$ cat src/rtl/dac_spi_tx.sv
// Serializes one sample into a 16-bit DAC121S101-style frame (zero prefix, then data MSB first).
// The divided serial clock is treated as a level; its edges are detected on the system clock.
module dac_spi_tx #(
    parameter int DATA_BITS   = 12,
    parameter int FRAME_BITS  = 16,
    parameter int QUIET_EDGES = 2
) (
    input  logic                 clock,
    input  logic                 reset,
    input  logic                 sclk1,
    input  logic [DATA_BITS-1:0] data_in,
    input  logic                 load,
    output logic                 ready,
    output logic                 sync_n,
    output logic                 dout,
    output logic                 done
);

    localparam int CNT_W = $clog2(FRAME_BITS);

    localparam logic [1:0] S_IDLE  = 2'd0;
    localparam logic [1:0] S_ARM   = 2'd1;
    localparam logic [1:0] S_SHIFT = 2'd2;
    localparam logic [1:0] S_QUIET = 2'd3;

    localparam logic [CNT_W-1:0] BIT_LAST   = CNT_W'(FRAME_BITS - 1);
    localparam logic [3:0]       QUIET_LAST = 4'(QUIET_EDGES - 1);

    logic [1:0]            state_q,   state_d;
    logic [FRAME_BITS-1:0] shift_q,   shift_d;
    logic [CNT_W-1:0]      bit_cnt_q, bit_cnt_d;
    logic [3:0]            quiet_q,   quiet_d;
    logic                  ready_q,   ready_d;
    logic                  sync_n_q,  sync_n_d;
    logic                  dout_q,    dout_d;
    logic                  done_q,    done_d;
    logic                  sclk_d_q;
    logic                  rise, fall;

    // Edge detection lags the pin by one clock; dout only moves after a rise,
    // so it is always settled well before the DAC samples on the fall.
    assign rise = sclk1 & ~sclk_d_q;
    assign fall = ~sclk1 & sclk_d_q;

    always_comb begin
        state_d   = state_q;
        shift_d   = shift_q;
        bit_cnt_d = bit_cnt_q;
        quiet_d   = quiet_q;
        ready_d   = ready_q;
        sync_n_d  = sync_n_q;
        dout_d    = dout_q;
        done_d    = 1'b0;
        case (state_q)
            S_IDLE: begin
                if (load) begin
                    shift_d = {{(FRAME_BITS-DATA_BITS){1'b0}}, data_in};
                    ready_d = 1'b0;
                    state_d = S_ARM;
                end
            end
            S_ARM: begin
                if (rise) begin
                    sync_n_d  = 1'b0;
                    dout_d    = shift_q[FRAME_BITS-1];
                    shift_d   = {shift_q[FRAME_BITS-2:0], 1'b0};
                    bit_cnt_d = BIT_LAST;
                    state_d   = S_SHIFT;
                end
            end
            S_SHIFT: begin
                if (rise) begin
                    dout_d    = shift_q[FRAME_BITS-1];
                    shift_d   = {shift_q[FRAME_BITS-2:0], 1'b0};
                    bit_cnt_d = bit_cnt_q - 1'b1;
                end else if (fall && (bit_cnt_q == '0)) begin
                    // Last falling edge of the frame has been seen by the DAC.
                    sync_n_d = 1'b1;
                    dout_d   = 1'b0;
                    quiet_d  = '0;
                    state_d  = S_QUIET;
                end
            end
            S_QUIET: begin
                if (rise) begin
                    if (quiet_q == QUIET_LAST) begin
                        done_d  = 1'b1;
                        ready_d = 1'b1;
                        state_d = S_IDLE;
                    end else begin
                        quiet_d = quiet_q + 1'b1;
                    end
                end
            end
            default: state_d = S_IDLE;
        endcase
    end

    always_ff @(posedge clock) begin
        if (reset) begin
            state_q   <= S_IDLE;
            shift_q   <= '0;
            bit_cnt_q <= '0;
            quiet_q   <= '0;
            ready_q   <= 1'b1;
            sync_n_q  <= 1'b1;
            dout_q    <= 1'b0;
            done_q    <= 1'b0;
            sclk_d_q  <= 1'b0;
        end else begin
            state_q   <= state_d;
            shift_q   <= shift_d;
            bit_cnt_q <= bit_cnt_d;
            quiet_q   <= quiet_d;
            ready_q   <= ready_d;
            sync_n_q  <= sync_n_d;
            dout_q    <= dout_d;
            done_q    <= done_d;
            sclk_d_q  <= sclk1;
        end
    end

    assign ready  = ready_q;
    assign sync_n = sync_n_q;
    assign dout   = dout_q;
    assign done   = done_q;

endmodule
$ cat config.mk
export PLATFORM = ihp-sg13g2
export DESIGN_NAME = dac_spi_tx
export DESIGN_NICKNAME = d
export VERILOG_FILES = /design/src/rtl/dac_spi_tx.sv
export SDC_FILE = /design/constraint.sdc
export NUM_CORES = 1
export LEC_CHECK = 0
export BUFFER_PORTS_ARGS = -buffer_cell sg13g2_buf_2
export CAP_MARGIN = 10
export CORE_ASPECT_RATIO = 2
export CORE_UTILIZATION = 40
export DETAILED_ROUTE_END_ITERATION = 10
export PLACE_DENSITY = 0.72
export SKIP_LAST_GASP = 1
export SLEW_MARGIN = 40
export SYNTH_ARGS = -nofsm -noshare
export SYNTH_HDL_FRONTEND = slang
export SYNTH_SLANG_ARGS = --single-unit
$ cat constraint.sdc
create_clock -name clock -period 0.9 [get_ports clock]
set_input_delay 0.09 -clock clock [delete_from_list [all_inputs] [get_ports clock]]
set_output_delay 0.09 -clock clock [all_outputs]
set_load 0.1 [all_outputs]
$ cat ihp-sg13g2_excerpts/config.mk
# From ihp-sg13g2/config.mk (excerpt)
# A value set with ?= is a default, which the design's own settings replace.
export DONT_USE_CELLS += \
sg13g2_lgcp_1 \
sg13g2_sighold \
sg13g2_slgcp_1 \
sg13g2_dfrbp_2
export MIN_ROUTING_LAYER    ?= Metal2
export MAX_ROUTING_LAYER    ?= Metal5
$ cat ihp-sg13g2_excerpts/tech.lef
# From ihp-sg13g2/lef/sg13g2_tech.lef (excerpt)
LAYER Metal1
  TYPE ROUTING ;
  DIRECTION HORIZONTAL ;
  PITCH 0.42 ;
  WIDTH 0.16 ;
END Metal1
LAYER Metal2
  TYPE ROUTING ;
  DIRECTION VERTICAL ;
  PITCH 0.48 ;
  WIDTH 0.20 ;
END Metal2
LAYER Metal3
  TYPE ROUTING ;
  DIRECTION HORIZONTAL ;
  PITCH 0.42 ;
  WIDTH 0.20 ;
END Metal3
LAYER Metal4
  TYPE ROUTING ;
  DIRECTION VERTICAL ;
  PITCH 0.48 ;
  WIDTH 0.20 ;
END Metal4
LAYER Metal5
  TYPE ROUTING ;
  DIRECTION HORIZONTAL ;
  PITCH 0.42 ;
  WIDTH 0.20 ;
END Metal5
# From ihp-sg13g2/lef/sg13g2_stdcell.lef (excerpt)
SITE CoreSite
  CLASS CORE ;
  SIZE 0.48 BY 3.78 ;
END CoreSite
$ cat ihp-sg13g2_excerpts/setRC.tcl
# From ihp-sg13g2/setRC.tcl (excerpt)
# Resistance in kohm and capacitance in pF, per um of wire. Final timing uses extracted values instead.
set_layer_rc -layer Metal2 -resistance 2.53519E-03 -capacitance 1.69121E-04
set_layer_rc -layer Metal3 -resistance 1.54329E-03 -capacitance 1.82832E-04
set_layer_rc -layer Metal4 -resistance 6.31424E-04 -capacitance 1.66454E-04
set_layer_rc -layer Metal5 -resistance 6.84051E-04 -capacitance 8.57431E-05
set_wire_rc -signal -resistance 2.07259E-03 -capacitance 1.73072E-04
set_wire_rc -clock -resistance 2.48603E-03 -capacitance 1.44812E-04
$ cat ihp-sg13g2_excerpts/cells.lib
/* Excerpt of the cell library that the flow read, with its values unchanged. It holds, for a
   selection of cell families, the type with the most total area after synthesis (run 1). It also
   covers part of the worst setup path after synthesis (run 1). Delay tables are given for some arcs
   of that path, cut to the rows and columns near its slews and loads. Where several tables fit an
   arc's edges, the slowest sets its delay; tables that set no delay on this path are left out.
   Everything else is left out. */
/* ihp-sg13g2/lib/sg13g2_stdcell_typ_1p20V_25C.lib */
library (sg13g2_stdcell_typ_1p20V_25C) {
  delay_model : table_lookup;
  capacitive_load_unit (1,pf);
  leakage_power_unit : "1pW";
  time_unit : "1ns";
  voltage_unit : "1V";
  nom_temperature : 25;
  nom_voltage : 1.2;
  operating_conditions (sg13g2_stdcell_typ_1p20V_25C) {
    process : 1;
    temperature : 25;
    voltage : 1.2;
  }
  lu_table_template (TIMING_DELAY_7x7ds1) {
    variable_1 : input_net_transition;
    variable_2 : total_output_net_capacitance;
  }
  cell (sg13g2_a21oi_1) {
    area : 9.072;
    cell_leakage_power : 114.477;
    pin (Y) {
      direction : "output";
      function : "!((A1*A2)+B1)";
      timing () {
        related_pin : "A2";
        timing_sense : negative_unate;
        timing_type : combinational;
        cell_rise (TIMING_DELAY_7x7ds1) {
          index_1 ("0.0186, 0.0966, 0.174, 0.3294");
          index_2 ("0.001, 0.0234");
          values ( \
            "0.0549455, 0.186451", \
            "0.0831245, 0.219637", \
            "0.100136, 0.247476", \
            "0.12236, 0.296557" \
          );
        }
      }
    }
    pin (A1) {
      direction : "input";
      capacitance : 0.00301392;
    }
    pin (A2) {
      direction : "input";
      capacitance : 0.00304949;
    }
    pin (B1) {
      direction : "input";
      capacitance : 0.00287829;
    }
  }
  cell (sg13g2_dfrbpq_1) {
    area : 48.9888;
    cell_leakage_power : 510.516;
    pin (Q) {
      direction : "output";
      function : "IQ";
      timing () {
        related_pin : "CLK";
        timing_sense : non_unate;
        timing_type : rising_edge;
        cell_fall (TIMING_DELAY_7x7ds1) {
          index_1 ("0.0186, 0.0966");
          index_2 ("0.001, 0.0234, 0.039");
          values ( \
            "0.154285, 0.209118, 0.243731", \
            "0.191894, 0.246853, 0.281603" \
          );
        }
      }
    }
    pin (CLK) {
      direction : "input";
      capacitance : 0.00276968;
    }
    pin (D) {
      direction : "input";
      capacitance : 0.00141962;
    }
    pin (RESET_B) {
      direction : "input";
      capacitance : 0.00508666;
    }
    ff (IQ,IQN) {
      clear : "RESET_B'";
      clocked_on : "CLK";
      next_state : "D";
    }
  }
  cell (sg13g2_mux2_1) {
    area : 18.144;
    cell_leakage_power : 246.339;
    pin (X) {
      direction : "output";
      function : "(!S*A0)+(S*A1)";
      timing () {
        related_pin : "S";
        timing_sense : negative_unate;
        timing_type : combinational;
        when : "(A0 * !A1)";
        cell_fall (TIMING_DELAY_7x7ds1) {
          index_1 ("0.0186, 0.0966, 0.174");
          index_2 ("0.001, 0.0234");
          values ( \
            "0.138607, 0.204684", \
            "0.171992, 0.237997", \
            "0.193266, 0.259153" \
          );
        }
      }
    }
    pin (A0) {
      direction : "input";
      capacitance : 0.00278055;
    }
    pin (A1) {
      direction : "input";
      capacitance : 0.00288461;
    }
    pin (S) {
      direction : "input";
      capacitance : 0.00505031;
    }
  }
  cell (sg13g2_nand4_1) {
    area : 10.8864;
    pin (Y) {
      direction : "output";
      function : "!(A*B*C*D)";
      timing () {
        related_pin : "C";
        timing_sense : negative_unate;
        timing_type : combinational;
        cell_fall (TIMING_DELAY_7x7ds1) {
          index_1 ("0.0966, 0.174, 0.3294");
          index_2 ("0.001, 0.0234");
          values ( \
            "0.10484, 0.287102", \
            "0.122763, 0.31317", \
            "0.149237, 0.359991" \
          );
        }
      }
    }
    pin (A) {
      direction : "input";
      capacitance : 0.00287103;
    }
    pin (B) {
      direction : "input";
      capacitance : 0.00301034;
    }
    pin (C) {
      direction : "input";
      capacitance : 0.00302907;
    }
    pin (D) {
      direction : "input";
      capacitance : 0.00299934;
    }
  }
  cell (sg13g2_nor3_1) {
    area : 9.072;
    cell_leakage_power : 95.0841;
    pin (Y) {
      direction : "output";
      function : "!(A+B+C)";
    }
    pin (A) {
      direction : "input";
      capacitance : 0.00301098;
    }
    pin (B) {
      direction : "input";
      capacitance : 0.00302226;
    }
    pin (C) {
      direction : "input";
      capacitance : 0.00289876;
    }
  }
  cell (sg13g2_nor3_2) {
    area : 16.3296;
    pin (Y) {
      direction : "output";
      function : "!(A+B+C)";
      timing () {
        related_pin : "A";
        timing_sense : negative_unate;
        timing_type : combinational;
        cell_rise (TIMING_DELAY_7x7ds1) {
          index_1 ("0.0186, 0.0966");
          index_2 ("0.001, 0.0468, 0.078");
          values ( \
            "0.0698204, 0.274513, 0.411829", \
            "0.0948904, 0.301871, 0.439684" \
          );
        }
      }
    }
    pin (A) {
      direction : "input";
      capacitance : 0.00575969;
    }
    pin (B) {
      direction : "input";
      capacitance : 0.0057518;
    }
    pin (C) {
      direction : "input";
      capacitance : 0.00557185;
    }
  }
}
# After elaboration in Yosys (flattened, before gate mapping)
# Cells that the tools add are included.
# word_totals
reg_bits	31
in_bits	16
output_inout_bits	4
wordCells	78
# op_classes
addsub	2
n_eq_ne	14
muxes	31
bitwise	6
n_reduce_logical	16
# op_table
op	n
$mux W16	2
$pmux W16 S2	1
$mux W4	6
$ne A2 B2 Y1 const B	8
$pmux W4 S2	2
$mux W2	6
$mux W1	10
$reduce_and A3 Y1	3
$pmux W2 S4	1
$reduce_and A4 Y1	2
$reduce_bool A2 Y1	4
$pmux W1 S2	3
$reduce_and A6 Y1	1
$reduce_and A5 Y1	1
$add A4 B1 Y4 const B	1
$eq A2 B2 Y1 const B	2
$eq A4 B1 Y1 const B	1
$logic_not A4 Y1	1
$not A1 Y1	4
$sub A4 B1 Y4 const B	1
$ne A3 B3 Y1 const B	1
$reduce_or A3 Y1	1
$and A1 B1 Y1	2
$eq A2 B1 Y1 const B	1
4 further kinds	4

# Logic depth before layout (Yosys ltp)
# Gate-level depths: netlist (run 1).
# logic_depth
depth_word	6
ltp_mapped	6

# Worst setup path after synthesis (run 1)
# Ideal clock, no wire load.
# synth_path
path_type	register to register
from	reg bit_cnt_q[0]
to	reg quiet_q[0]
arrival_ns	0.822
required_ns	0.778
setup_slack_ns	-0.043
stages_incl_launch_ff	5
path_buffers	0
cell_sequence	dfrbpq_1 > nor3_2 > nand4_1 > a21oi_1 > mux2_1
# synth_between
elab_chain_len	4
# synth_lines
item	line_no	text
start: declaration	31	logic [CNT_W-1:0] bit_cnt_q, bit_cnt_d;
start signal: assignment	113	bit_cnt_q <= bit_cnt_d;
$logic_not A4 Y1	76	end else if (fall && (bit_cnt_q == '0)) begin
$logic_and A1 B1 Y1	76	
$ne A2 B2 Y1 (no source line)	--	
$reduce_and A5 Y1 (no source line)	--	
end signal: assignment	114	quiet_q <= quiet_d;
end: declaration	32	logic [3:0] quiet_q, quiet_d;
# Every way passes these cells.
# A chain may end at the register's enable or synchronous reset.

# Final worst setup path (run 1)
# layout_path
from	reg sclk_d_q
to	reg quiet_q[0]
# layout_between
elab_chain_len	4
word_cells_on_any_way	8
# layout_lines
item	line_no	text
start: declaration	37	logic sclk_d_q;
start signal: assignment	119	sclk_d_q <= sclk1;
$and A1 B1 Y1 / $not A1 Y1 (equally long branches)	43, 42	
$logic_and A1 B1 Y1 / $and A1 B1 Y1 (equally long branches)	76, 42	
$ne A2 B2 Y1 (no source line)	--	
$reduce_and A5 Y1 (no source line) *	--	
# Mark *: on every way between the ends. The rest lies on a longest branch, timed or not.

# Cells and area after synthesis (run 1), for the excerpt's cell types
# synth_cells_by_type
cell_type	n	total_area_um2
dfrbpq_1	31	1518.7
a21oi_1	27	244.9
nor3_1	26	235.9
mux2_1	12	217.7
nand4_1	7	76.2
nor3_2	1	16.3
types not in the excerpt (25)	94	907.2
all cells	198	3216.9

# Worst setup path after synthesis (run 1), arc by arc
# Ideal clock, no wire load.
# synth_launch
path_type	register to register
launch_clk_at_ns	0.0000
# synth_arcs
cell_type	arc	edges	input_transition_ns	fanout	load_pF	cell_delay_ns	t_out_ns
dfrbpq_1	CLK->Q	rise->fall	0.0000	6	0.0213	0.1950	0.1950
nor3_2	A->Y	fall->rise	0.0727	4	0.0120	0.1366	0.3316
nand4_1	C->Y	rise->fall	0.1139	4	0.0118	0.1973	0.5289
a21oi_1	A2->Y	fall->rise	0.1672	1	0.0051	0.1254	0.6543
mux2_1	S->X	rise->fall	0.0830	1	0.0014	0.1674	0.8217
# synth_capture
arrival_ns	0.8217
required_ns	0.7782
setup_slack_ns	-0.0435

==> results of run 1 <==
## cells in the mapped netlist (all sizes together)
| cell type | count | share of area |
|---|---|---|
| dfrbpq | 31 | 0.47 |
| a21oi | 28 | 0.081 |
| nor3 | 27 | 0.078 |
| o21ai | 17 | 0.048 |
| buf | 14 | 0.046 |
| mux2 | 12 | 0.068 |
| nor2 | 12 | 0.028 |
| nand2 | 9 | 0.020 |
| nand2b | 7 | 0.021 |
| nand4 | 7 | 0.024 |
| inv | 6 | 0.010 |
| a221oi | 5 | 0.023 |
| a21o | 4 | 0.016 |
| nor2b | 4 | 0.012 |
| nand3 | 3 | 0.0085 |
| and3 | 2 | 0.0079 |
| nand3b | 2 | 0.0079 |
| or2 | 2 | 0.0056 |
| or3 | 2 | 0.0079 |
| nor4 | 1 | 0.0034 |
| or4 | 1 | 0.0045 |
| tiehi | 1 | 0.0023 |
| xnor2 | 1 | 0.0045 |
## power by group
group,total (mW),switching (mW),internal [mW]
sequential,2.03,0.0460,1.98
clock,0.799,0.356,0.444
combinational,0.639,0.337,0.303
## repair_timing
action / in CTS / in global routing
setup buffers: 7 / 1
gates resized for setup: 28 / 27
hold endpoints to repair: 0 / 0
gates cloned: 0 / 0
pin swaps: 14 / 9
endpoints found under the setup margin: 26 / 30
## kinds of logic (layout without fill, tap and decap cells)
group	count (synthesis)	in the layout
flip-flops	31	31
AND/OR/NAND/NOR	79	79
XOR/XNOR	1	1
other	1	31
buffers and inverters	20	105
multiplexers	12	12
AO/OA/AOI/OAI	54	54
## path summary, 6_finish.rpt
kind	end	start	depth (start not counted)	slack (ns)
hold reg to reg	shift_q[5]$_SDFFE_PP0P_	shift_q[5]$_SDFFE_PP0P_	2	0.29
hold / removal	shift_q[0]$_SDFFE_PP0P_	data_in[0]	3	0.06
setup reg to reg	quiet_q[0]$_SDFFE_PP0P_	sclk_d_q$_SDFF_PP0_	5	-0.06
setup / recovery	quiet_q[0]$_SDFFE_PP0P_	sclk_d_q$_SDFF_PP0_	5	-0.06
## per-stage QoR
stage                      util  power, mW
final                     0.571       3.47
after detailed placement  0.505       2.56
after global placement    0.505       2.55
after global routing      0.571       3.60
after CTS                 0.552       3.42
after floorplan               -       2.37
## area by class of cell
type / instances / share of cell area
multi-input combinational: 146 / 0.382
clock buffer: 15 / 0.0389
inverter: 6 / 0.00851
tie: 31 / 0.0503
clock inverter: 1 / 0.00122
sequential: 31 / 0.341
timing repair buffer: 83 / 0.178
## flip-flops by register name, indices dropped and copies added, names as in the netlist
signal and count:
state_q 2, sync_n 1, quiet_q 4, done 1
ready 1, dout 1, sclk_d_q 1, shift_q 16
bit_cnt_q 4
## metal layers
layer / up-vias / GRT usage / wire, um
Metal4: 0 / 0.00273 / 398
Metal5: - / 0 / 0
Metal3: 54 / 0.0733 / 2240
Metal2: 768 / 0.186 / 4180
Metal1: 931 / - / -
## worst register-to-register path, stage delays in order (launching register included)
cell and delay, ns:
dfrbpq_2 0.20, nand3b_1 0.17, a21o_1 0.17, buf_2 0.09, a21oi_2 0.06, mux2_1 0.16
==> flow_summary.yaml, run 1 <==
outcome:
  status: "finished with violations"
  violations: "setup timing"
clock_network:
  htreeDepth: 3
  numCtsBuffers: 9
  clkTransAtPathRegs_ns: 0.04
  cts_buffer_depth: 2
  cts_root_buffer: "buf_4"
  insertion_delay_ns: 0.22
  numClockSinks: 31
  hold_buffers: 0
  cts_tree: "built"
synth:
  synth-seq-cells: 31
  ys_seq_area_frac: 0.472
  ys_types: 31
  synth_compound_area_frac: 0.167
  yosys.area_share.simple: 0.230
  synth_xor_area_frac: 0.00451
  synthCells: 198
  syn-cell-area_um2: 3220
  ys_warn_count: 1
  synth_mux_area_frac: 0.0677
  syn_avg_cell_area_um2: 16.2
  synth_comb_area_leader: "simple AND/OR/NAND/NOR gates"
place:
  pre_cts_ws_ns: -0.0863
  dp_cells: 291
  placed_area_um2: 3960
  portBuffers: 19
  hpwl_um: 5250
  gp_congestion: 0.453
global_route:
  grt_pass1_wl_um: 10500
  antenna_found_initial: 0
  grt_pass1_vias: 1692
  grt_start_max_net_pins: 9
  grt_use_total: 0.0621
  overflow: 0
layout:
  multiInputGateArea_um2: 1710
  final_cell_mix: "buf_1, buf_2, tiehi"
  fill_cells: 443
  antennaDiodeCount: 0
  layout_commonest_cell: "buf_1"
  final_layout_size_suffix_gt1_frac: 0.316
  nNetsFinal: 324
  syn2layout_area_growth_pct: 39.1
  final_area_um2: 4480
  regArea_um2: 1530
  stdcell_count: 313
floorplanning:
  die_area_um2: 15900
  placeableCoreArea_um2: 7840
  die_height_um: 162
  rows: 33
  die_w_um: 98.4
  start_util: 0.410
  tapCellCount: 0
  io-pin-count: 20
worst_setup_path:
  critPathKind: "flip-flop to flip-flop"
  cp.required_ns: 1.00
  setup.worst_path.start_class: "flip-flop"
  end_kind: "flip-flop"
  critPathMaxFanout: 4
  critPathBufInv: 1
  arrival_ns: 1.06
  critPathSlowestCell: "dfrbpq_2"
  critical-path-max-stage-delay_ns: 0.20
  critical_path.cell_chain: "nand3b_1 -> a21o_1 -> buf_2 -> a21oi_2 -> mux2_1"
  critPathTopFamily: "compound AO/OA/AOI/OAI gates"
drt:
  routed_wl_um: 6820
  via_per_inst: 5.60
  wl_per_cell_um: 21.8
  via_count: 1753
  dr.pass1.iters: 4
  drc: 0
  drt_iter0_drc: 193
  detail-route-antenna-nets: 0
sta:
  finalSetupViolCount: 22
  final_max_slew_viol_count: 0
  drv_fanout: 0
  skew_ns: 0.00590
  period_needed_ns: 0.959
  period_share: 1.07
  setup_ws_ns: -0.0585
  tightest_slew_ns: 0.217
  rsz0062_at_grt: "yes"
  fin_setup_tns_ns: -0.518
  hold_violations: 0
  maxSlewHeadroom: 0.913
  fmax_ghz: 1.04
  hold_slack_ns: 0.0592
worst_hold_path:
  hold_path.class: "input pin to flip-flop"
pwr:
  peakVddDrop_mv: 7.40
  p_per_area_nw_per_um2: 774
  p_leak_nw: 234
job:
  max-cap-violations: 0
(Power assumes the default switching activity.)
==> inputs of run 2 (changes only) <==
- ABC_AREA: not set -> 1
- CORE_ASPECT_RATIO: 2 -> not set
- PLACE_DENSITY: 0.72 -> 0.73
- REMOVE_ABC_BUFFERS: not set -> 1
==> run 2 against run 1 <==
  * The run still ends with setup timing unresolved
  * Via count shrank 17%
  * Die area shrank 10%
  * Total power grew 53%
  * Critical path type unchanged
  * Critical endpoint is now shift_q[9]$_SDFFE_PP0P_
  * Largest cell class is now registers
  * Highest routed layer unchanged
==> flow_summary.yaml, run 2 <==
worst_setup_path:
  arrival_ns: 1.07
  critPathBufInv: 4
  critPathSlowestCell: "dfrbpq_2"
  critPathKind: "flip-flop to flip-flop"
  critical-path-max-stage-delay_ns: 0.22
  crit_path_frequent_cell: "nand2_2"
  cp.required_ns: 1.00
  critical_path.cell_chain: "inv_4 -> nand2_2 -> nand2_2 -> inv_2 -> nor2_2 -> inv_4 -> nand2_2 -> buf_8 -> o21ai_1 -> a21oi_1"
  critPathTopFamily: "simple AND/OR/NAND/NOR gates"
  setup.worst_path.start_class: "flip-flop"
  end_kind: "flip-flop"
  critPathMaxFanout: 8
pwr:
  p_per_area_nw_per_um2: 1370
  peakVddDrop_mv: 14.7
  p_comb_frac: 0.387
  switching_share: 0.297
  p_leak_nw: 195
  pwr-share-clk: 0.130
  share_seq_of_total_power: 0.483
  p_switching_mw: 1.58
  fin_total_pwr_mw: 5.30
  p_int_mw: 3.73
global_route:
  overflow: 0
  grt_start_max_net_pins: 9
  grt_use_total: 0.0514
  grt_pass1_vias: 1422
  grt_pass1_wl_um: 7930
  antenna_found_initial: 0
drt:
  drt_iter0_drc: 49
  detail-route-antenna-nets: 0
  via_per_inst: 5.00
  dr.pass1.iters: 4
  wl_per_cell_um: 18.1
  via_count: 1460
  routed_wl_um: 5270
  drc: 0
synth:
  synth-seq-cells: 31
  synth_top_area_frac: 0.532
  syn_avg_cell_area_um2: 15.2
  yosys-top-cells-count: "a21oi_1, dfrbpq_1, nand2_1"
  ys_top_cells_by_area: "dfrbpq_1, a21oi_1, nand2_1, nor2b_1, o21ai_1"
  ys_types: 24
  synthCells: 188
  ys_seq_area_frac: 0.532
  synth_ff_type: "dfrbpq_1"
  synth.most_common_cell: "a21oi_1"
  synth_area_leader_cell: "dfrbpq_1"
  ys_warn_count: 1
  syn-cell-area_um2: 2860
floorplanning:
  die_area_um2: 14300
  tapCellCount: 0
  start_util: 0.428
  placeableCoreArea_um2: 6670
  die_w_um: 119
  die_height_um: 119
  rows: 21
  io-pin-count: 20
layout:
  stdcell_count: 292
  antennaDiodeCount: 0
  largest_register_ffs: 16
  final_core_util: 0.581
  reg_top3: "shift_q x16, bit_cnt_q x4, quiet_q x4"
  final_layout_size_suffix_gt1_frac: 0.257
  fill_cells: 374
  syn2layout_area_growth_pct: 35.8
  final_cell_mix: "buf_1, tiehi, a21oi_1"
  nNetsFinal: 309
  layout_commonest_cell: "buf_1"
  top_register: "shift_q"
outcome:
  violations: "setup timing"
  status: "finished with violations"
clock_network:
  numCtsBuffers: 9
  cts_buffer_depth: 2
  cts_tree: "built"
  insertion_delay_ns: 0.22
  numClockSinks: 31
  htreeDepth: 3
  clkTransAtPathRegs_ns: 0.04
  cts_root_buffer: "buf_4"
sta:
  rsz0062_at_grt: "yes"
  skew_ns: 0.00713
  period_needed_ns: 0.975
  hold_violations: 0
  period_share: 1.08
  setup_ws_ns: -0.0746
  final_max_slew_viol_count: 0
  tightest_slew_ns: 0.213
  fmax_ghz: 1.03
  finalSetupViolCount: 23
  drv_fanout: 0
  maxSlewHeadroom: 0.915
place:
  dp_cells: 275
  hpwl_um: 3810
  portBuffers: 19
  gp_congestion: 0.478
worst_hold_path:
  hold_path.class: "input pin to flip-flop"
job:
  max-cap-violations: 0
-- run 2: metal layers --
| metal | wire [um] | vias up | track usage |
|---|---|---|---|
| Metal1 | - | 829 | - |
| Metal2 | 2860 | 593 | 0.127 |
| Metal3 | 2160 | 38 | 0.0838 |
| Metal4 | 256 | 0 | 0 |
| Metal5 | 0 | - | 0 |
-- run 2: timing repair --
action                     4_1_cts  5_1_grt
setup endpoints to repair       30       30
setup buffers                    3        4
gates resized for setup         17       20
pin swaps                        2        6
hold buffers                     0        0
-- run 2: stage by stage --
stage	TNS, ns	setup WS [ns]	area [um^2]	hold slack, ns
finish	-0.879	-0.0746	3880	0.0384
global route	-2.82	-0.145	3880	0.0241
CTS	-0.444	-0.0462	3740	0.0322
detailed placement	-1.68	-0.0898	3530	0.271
global placement	-0.906	-0.0827	3530	0.271
floorplan	-7.98	-0.542	3010	0.143
-- run 2: kinds of logic after synthesis --
logic type / Yosys count / share of synthesized area
other: 1 / 0.00254
DFF: 31 / 0.532
xor gates and xnor gates: 1 / 0.00508
and+or+nand+nor: 78 / 0.227
buffers and inverters: 24 / 0.0604
AOI/OAI and AO/OA: 53 / 0.173
-- run 2: layout make-up --
cell class / count / area [um^2] / share of cell area
inverter: 18 / 116 / 0.0299
multi-input combinational: 132 / 1230 / 0.318
sequential: 31 / 1520 / 0.393
clock inverter: 1 / 5.44 / 0.00140
timing repair buffer: 70 / 642 / 0.166
tie: 31 / 225 / 0.0580
clock buffer: 9 / 131 / 0.0337
-- run 2: power by group through the flow --
stage | Combinational, mW | Clock [mW] | Sequential [mW]
after global routing | 2.25 | 0.779 | 2.60
final | 2.05 | 0.687 | 2.56
after global placement | 1.65 | 0 | 2.56
after CTS | 1.81 | 0.721 | 2.56
after detailed placement | 1.68 | 0 | 2.57
after floorplan | 0.900 | 0 | 2.70
-- run 2: final timing paths --
path	from	to	slack (ns)	cells after the start
setup reg to reg	state_q[0]$_SDFFE_PP0P_	shift_q[9]$_SDFFE_PP0P_	-0.07	10
hold reg to reg	shift_q[14]$_SDFFE_PP0P_	shift_q[15]$_SDFFE_PP0P_	0.31	2
hold / removal	reset	quiet_q[1]$_SDFFE_PP0P_	0.04	2
setup / recovery	state_q[0]$_SDFFE_PP0P_	shift_q[9]$_SDFFE_PP0P_	-0.07	10
-- run 2: worst reg2reg max path, stage by stage (launching register included) --
cell	delay (ns)
dfrbpq_2	0.22
inv_4	0.04
nand2_2	0.04
nand2_2	0.06
inv_2	0.04
nor2_2	0.04
inv_4	0.03
nand2_2	0.11
buf_8	0.12
o21ai_1	0.10
a21oi_1	0.05
==> inputs of run 3 (changes only) <==
- ABC_AREA: 1 -> 0
- CORE_ASPECT_RATIO: not set -> 2
- PLACE_DENSITY: 0.73 -> 0.72
==> run 3 against run 2 <==
  * The flow still finishes with violations (setup timing)
  * Flip-flop and latch count did not move
  * Largest power group unchanged
  * Clock skew fell by 0.00085 ns
  * Count of clock-buffer cells in the layout did not move
  * Hold slack improved by 0.025 ns
  * Sequential power fell by 21%
  * Global-route usage rose by 1.2 points
  * Non-clock buffer count rose by 19
  * Critical endpoint is now shift_q[3]$_SDFFE_PP0P_
  * Register-to-register slack got worse by 0.05 ns
  * Cell area rose by 15%
==> flow_summary.yaml, run 3 (same netlist as run 1, synthesis figures left out) <==
worst_setup_path:
  r2r_start: "state_q[1]$_SDFFE_PP0P_"
  cp.required_ns: 1.00
  critical_path.cell_chain: "buf_1 -> nand3b_1 -> and3_2 -> buf_8 -> nor3_1 -> nor3_2"
  regToRegEndpoint: "shift_q[3]$_SDFFE_PP0P_"
  setup.worst_path.start_class: "flip-flop"
  critPathBufInv: 2
  critPathSlowestCell: "dfrbpq_2"
  critPathKind: "flip-flop to flip-flop"
  critPathMaxFanout: 5
  r2r_slack_ns: -0.12
  arrival_ns: 1.12
  critical-path-max-stage-delay_ns: 0.21
  reg2reg_depth: 6
  end_kind: "flip-flop"
  critPathTopFamily: "simple AND/OR/NAND/NOR gates"
worst_hold_path:
  holdPathEnd: "shift_q[0]$_SDFFE_PP0P_"
  hold_path.class: "input pin to flip-flop"
  hold_path_depth: 3
  hp-start: "data_in[0]"
floorplanning:
  die_height_um: 162
  die_area_um2: 15900
  tapCellCount: 0
  die_w_um: 98.4
  start_util: 0.410
  rows: 33
  io-pin-count: 20
  placeableCoreArea_um2: 7840
sta:
  fin_setup_tns_ns: -1.54
  period_needed_ns: 1.02
  fmax_ghz: 0.980
  finalSetupViolCount: 23
  drv_fanout: 0
  period_share: 1.13
  maxSlewHeadroom: 0.907
  hold_violations: 0
  final_max_slew_viol_count: 0
  setup_ws_ns: -0.120
  skew_ns: 0.00627
  tightest_slew_ns: 0.234
  rsz0062_at_grt: "yes"
drt:
  via_per_inst: 5.72
  metal4_length_um: 313
  wl_metal3_um: 2340
  drt_iter0_drc: 133
  routed_wl_um: 6750
  detail-route-antenna-nets: 0
  wl_metal2_um: 4090
  dr.pass1.iters: 4
  drc: 0
  via_count: 1789
  wl_per_cell_um: 21.6
clock_network:
  cts_tree: "built"
  htreeDepth: 3
  hold_buffers: 0
  cts_root_buffer: "buf_4"
  numClockSinks: 31
  clkTransAtPathRegs_ns: 0.04
  cts_buffer_depth: 2
  insertion_delay_ns: 0.22
  numCtsBuffers: 9
global_route:
  grt_pass1_vias: 1693
  grt_use_metal3: 0.0772
  antenna_found_initial: 0
  grt_pass1_wl_um: 10700
  overflow: 0
  grt_start_max_net_pins: 9
  grt_use_total: 0.0631
  metal4_usage: 0.00213
  grt_busiest_layer: "Metal2"
  grt_use_metal2: 0.186
layout:
  stdcell_count: 313
  reg_top3: "shift_q x16, bit_cnt_q x4, quiet_q x4"
  layout_commonest_cell: "buf_1"
  final_layout_size_suffix_gt1_frac: 0.304
  antennaDiodeCount: 0
  largest_register_ffs: 16
  nNetsFinal: 330
  top_register: "shift_q"
  final_core_util: 0.570
  final_cell_mix: "buf_1, buf_2, tiehi"
  syn2layout_area_growth_pct: 39.1
  fill_cells: 425
outcome:
  violations: "setup timing"
  status: "finished with violations"
place:
  portBuffers: 19
  dp_cells: 290
  hpwl_um: 5110
  pre_cts_ws_ns: -0.126
  gp_congestion: 0.447
pwr:
  fin_total_pwr_mw: 3.37
  p_leak_nw: 237
  p_per_area_nw_per_um2: 753
  peakVddDrop_mv: 4.01
job:
  max-cap-violations: 0
run 3: what timing repair did:
item,4_1_cts,5_1_grt
endpoints found under the setup margin,26,30
cloned,0,0
setup buffers,7,12
resized for setup,24,30
pin swaps,12,16
run 3: how the worst max path moves through the flow:
| stage | startpoint | end | cells after the start |
|---|---|---|---|
| 2_1_floorplan | state_q[0]$_SDFFE_PP0P_ | quiet_q[3]$_SDFFE_PP0P_ | 4 |
| 3_3_place_gp | sclk_d_q$_SDFF_PP0_ | shift_q[3]$_SDFFE_PP0P_ | 5 |
| 3_5_place_dp | state_q[1]$_SDFFE_PP0P_ | shift_q[8]$_SDFFE_PP0P_ | 7 |
| 4_1_cts | sclk_d_q$_SDFF_PP0_ | quiet_q[1]$_SDFFE_PP0P_ | 4 |
| 5_1_grt | state_q[1]$_SDFFE_PP0P_ | shift_q[3]$_SDFFE_PP0P_ | 6 |
| 6_report | state_q[1]$_SDFFE_PP0P_ | shift_q[3]$_SDFFE_PP0P_ | 6 |
run 3: routing by layer:
metal	part of all wire	up-vias
Metal5	0	-
Metal1	-	942
Metal3	0.35	46
Metal2	0.61	801
Metal4	0.046	0
run 3: layout make-up:
cell class / count / area [um^2] / share of cell area
multi-input combinational: 146 / 1700 / 0.380
sequential: 31 / 1520 / 0.341
timing repair buffer: 89 / 858 / 0.192
tie: 31 / 225 / 0.0503
clock buffer: 9 / 131 / 0.0292
inverter: 6 / 32.7 / 0.00730
clock inverter: 1 / 5.44 / 0.00122
run 3: power breakdown:
| part | internal (mW) | switching (mW) |
|---|---|---|
| registers | 1.98 | 0.0418 |
| logic | 0.310 | 0.341 |
| clock network | 0.368 | 0.328 |
| total | 2.66 | 0.711 |
run 3: metrics by stage:
stage               area, um^2  hold WS [ns]
detailed placement        3940         0.286
finish                    4470        0.0630
floorplan                 3290         0.143
CTS                       4260        0.0496
global route              4470        0.0529
global placement          3940         0.281
run 3: worst min-delay path, delay by kind of cell:
| kind | cells | cell delay (ns) |
|---|---|---|
| AOI/OAI and AO/OA | 1 | 0.05 |
| and+or+nand+nor | 1 | 0.04 |
| buffers and inverters | 1 | 0.06 |
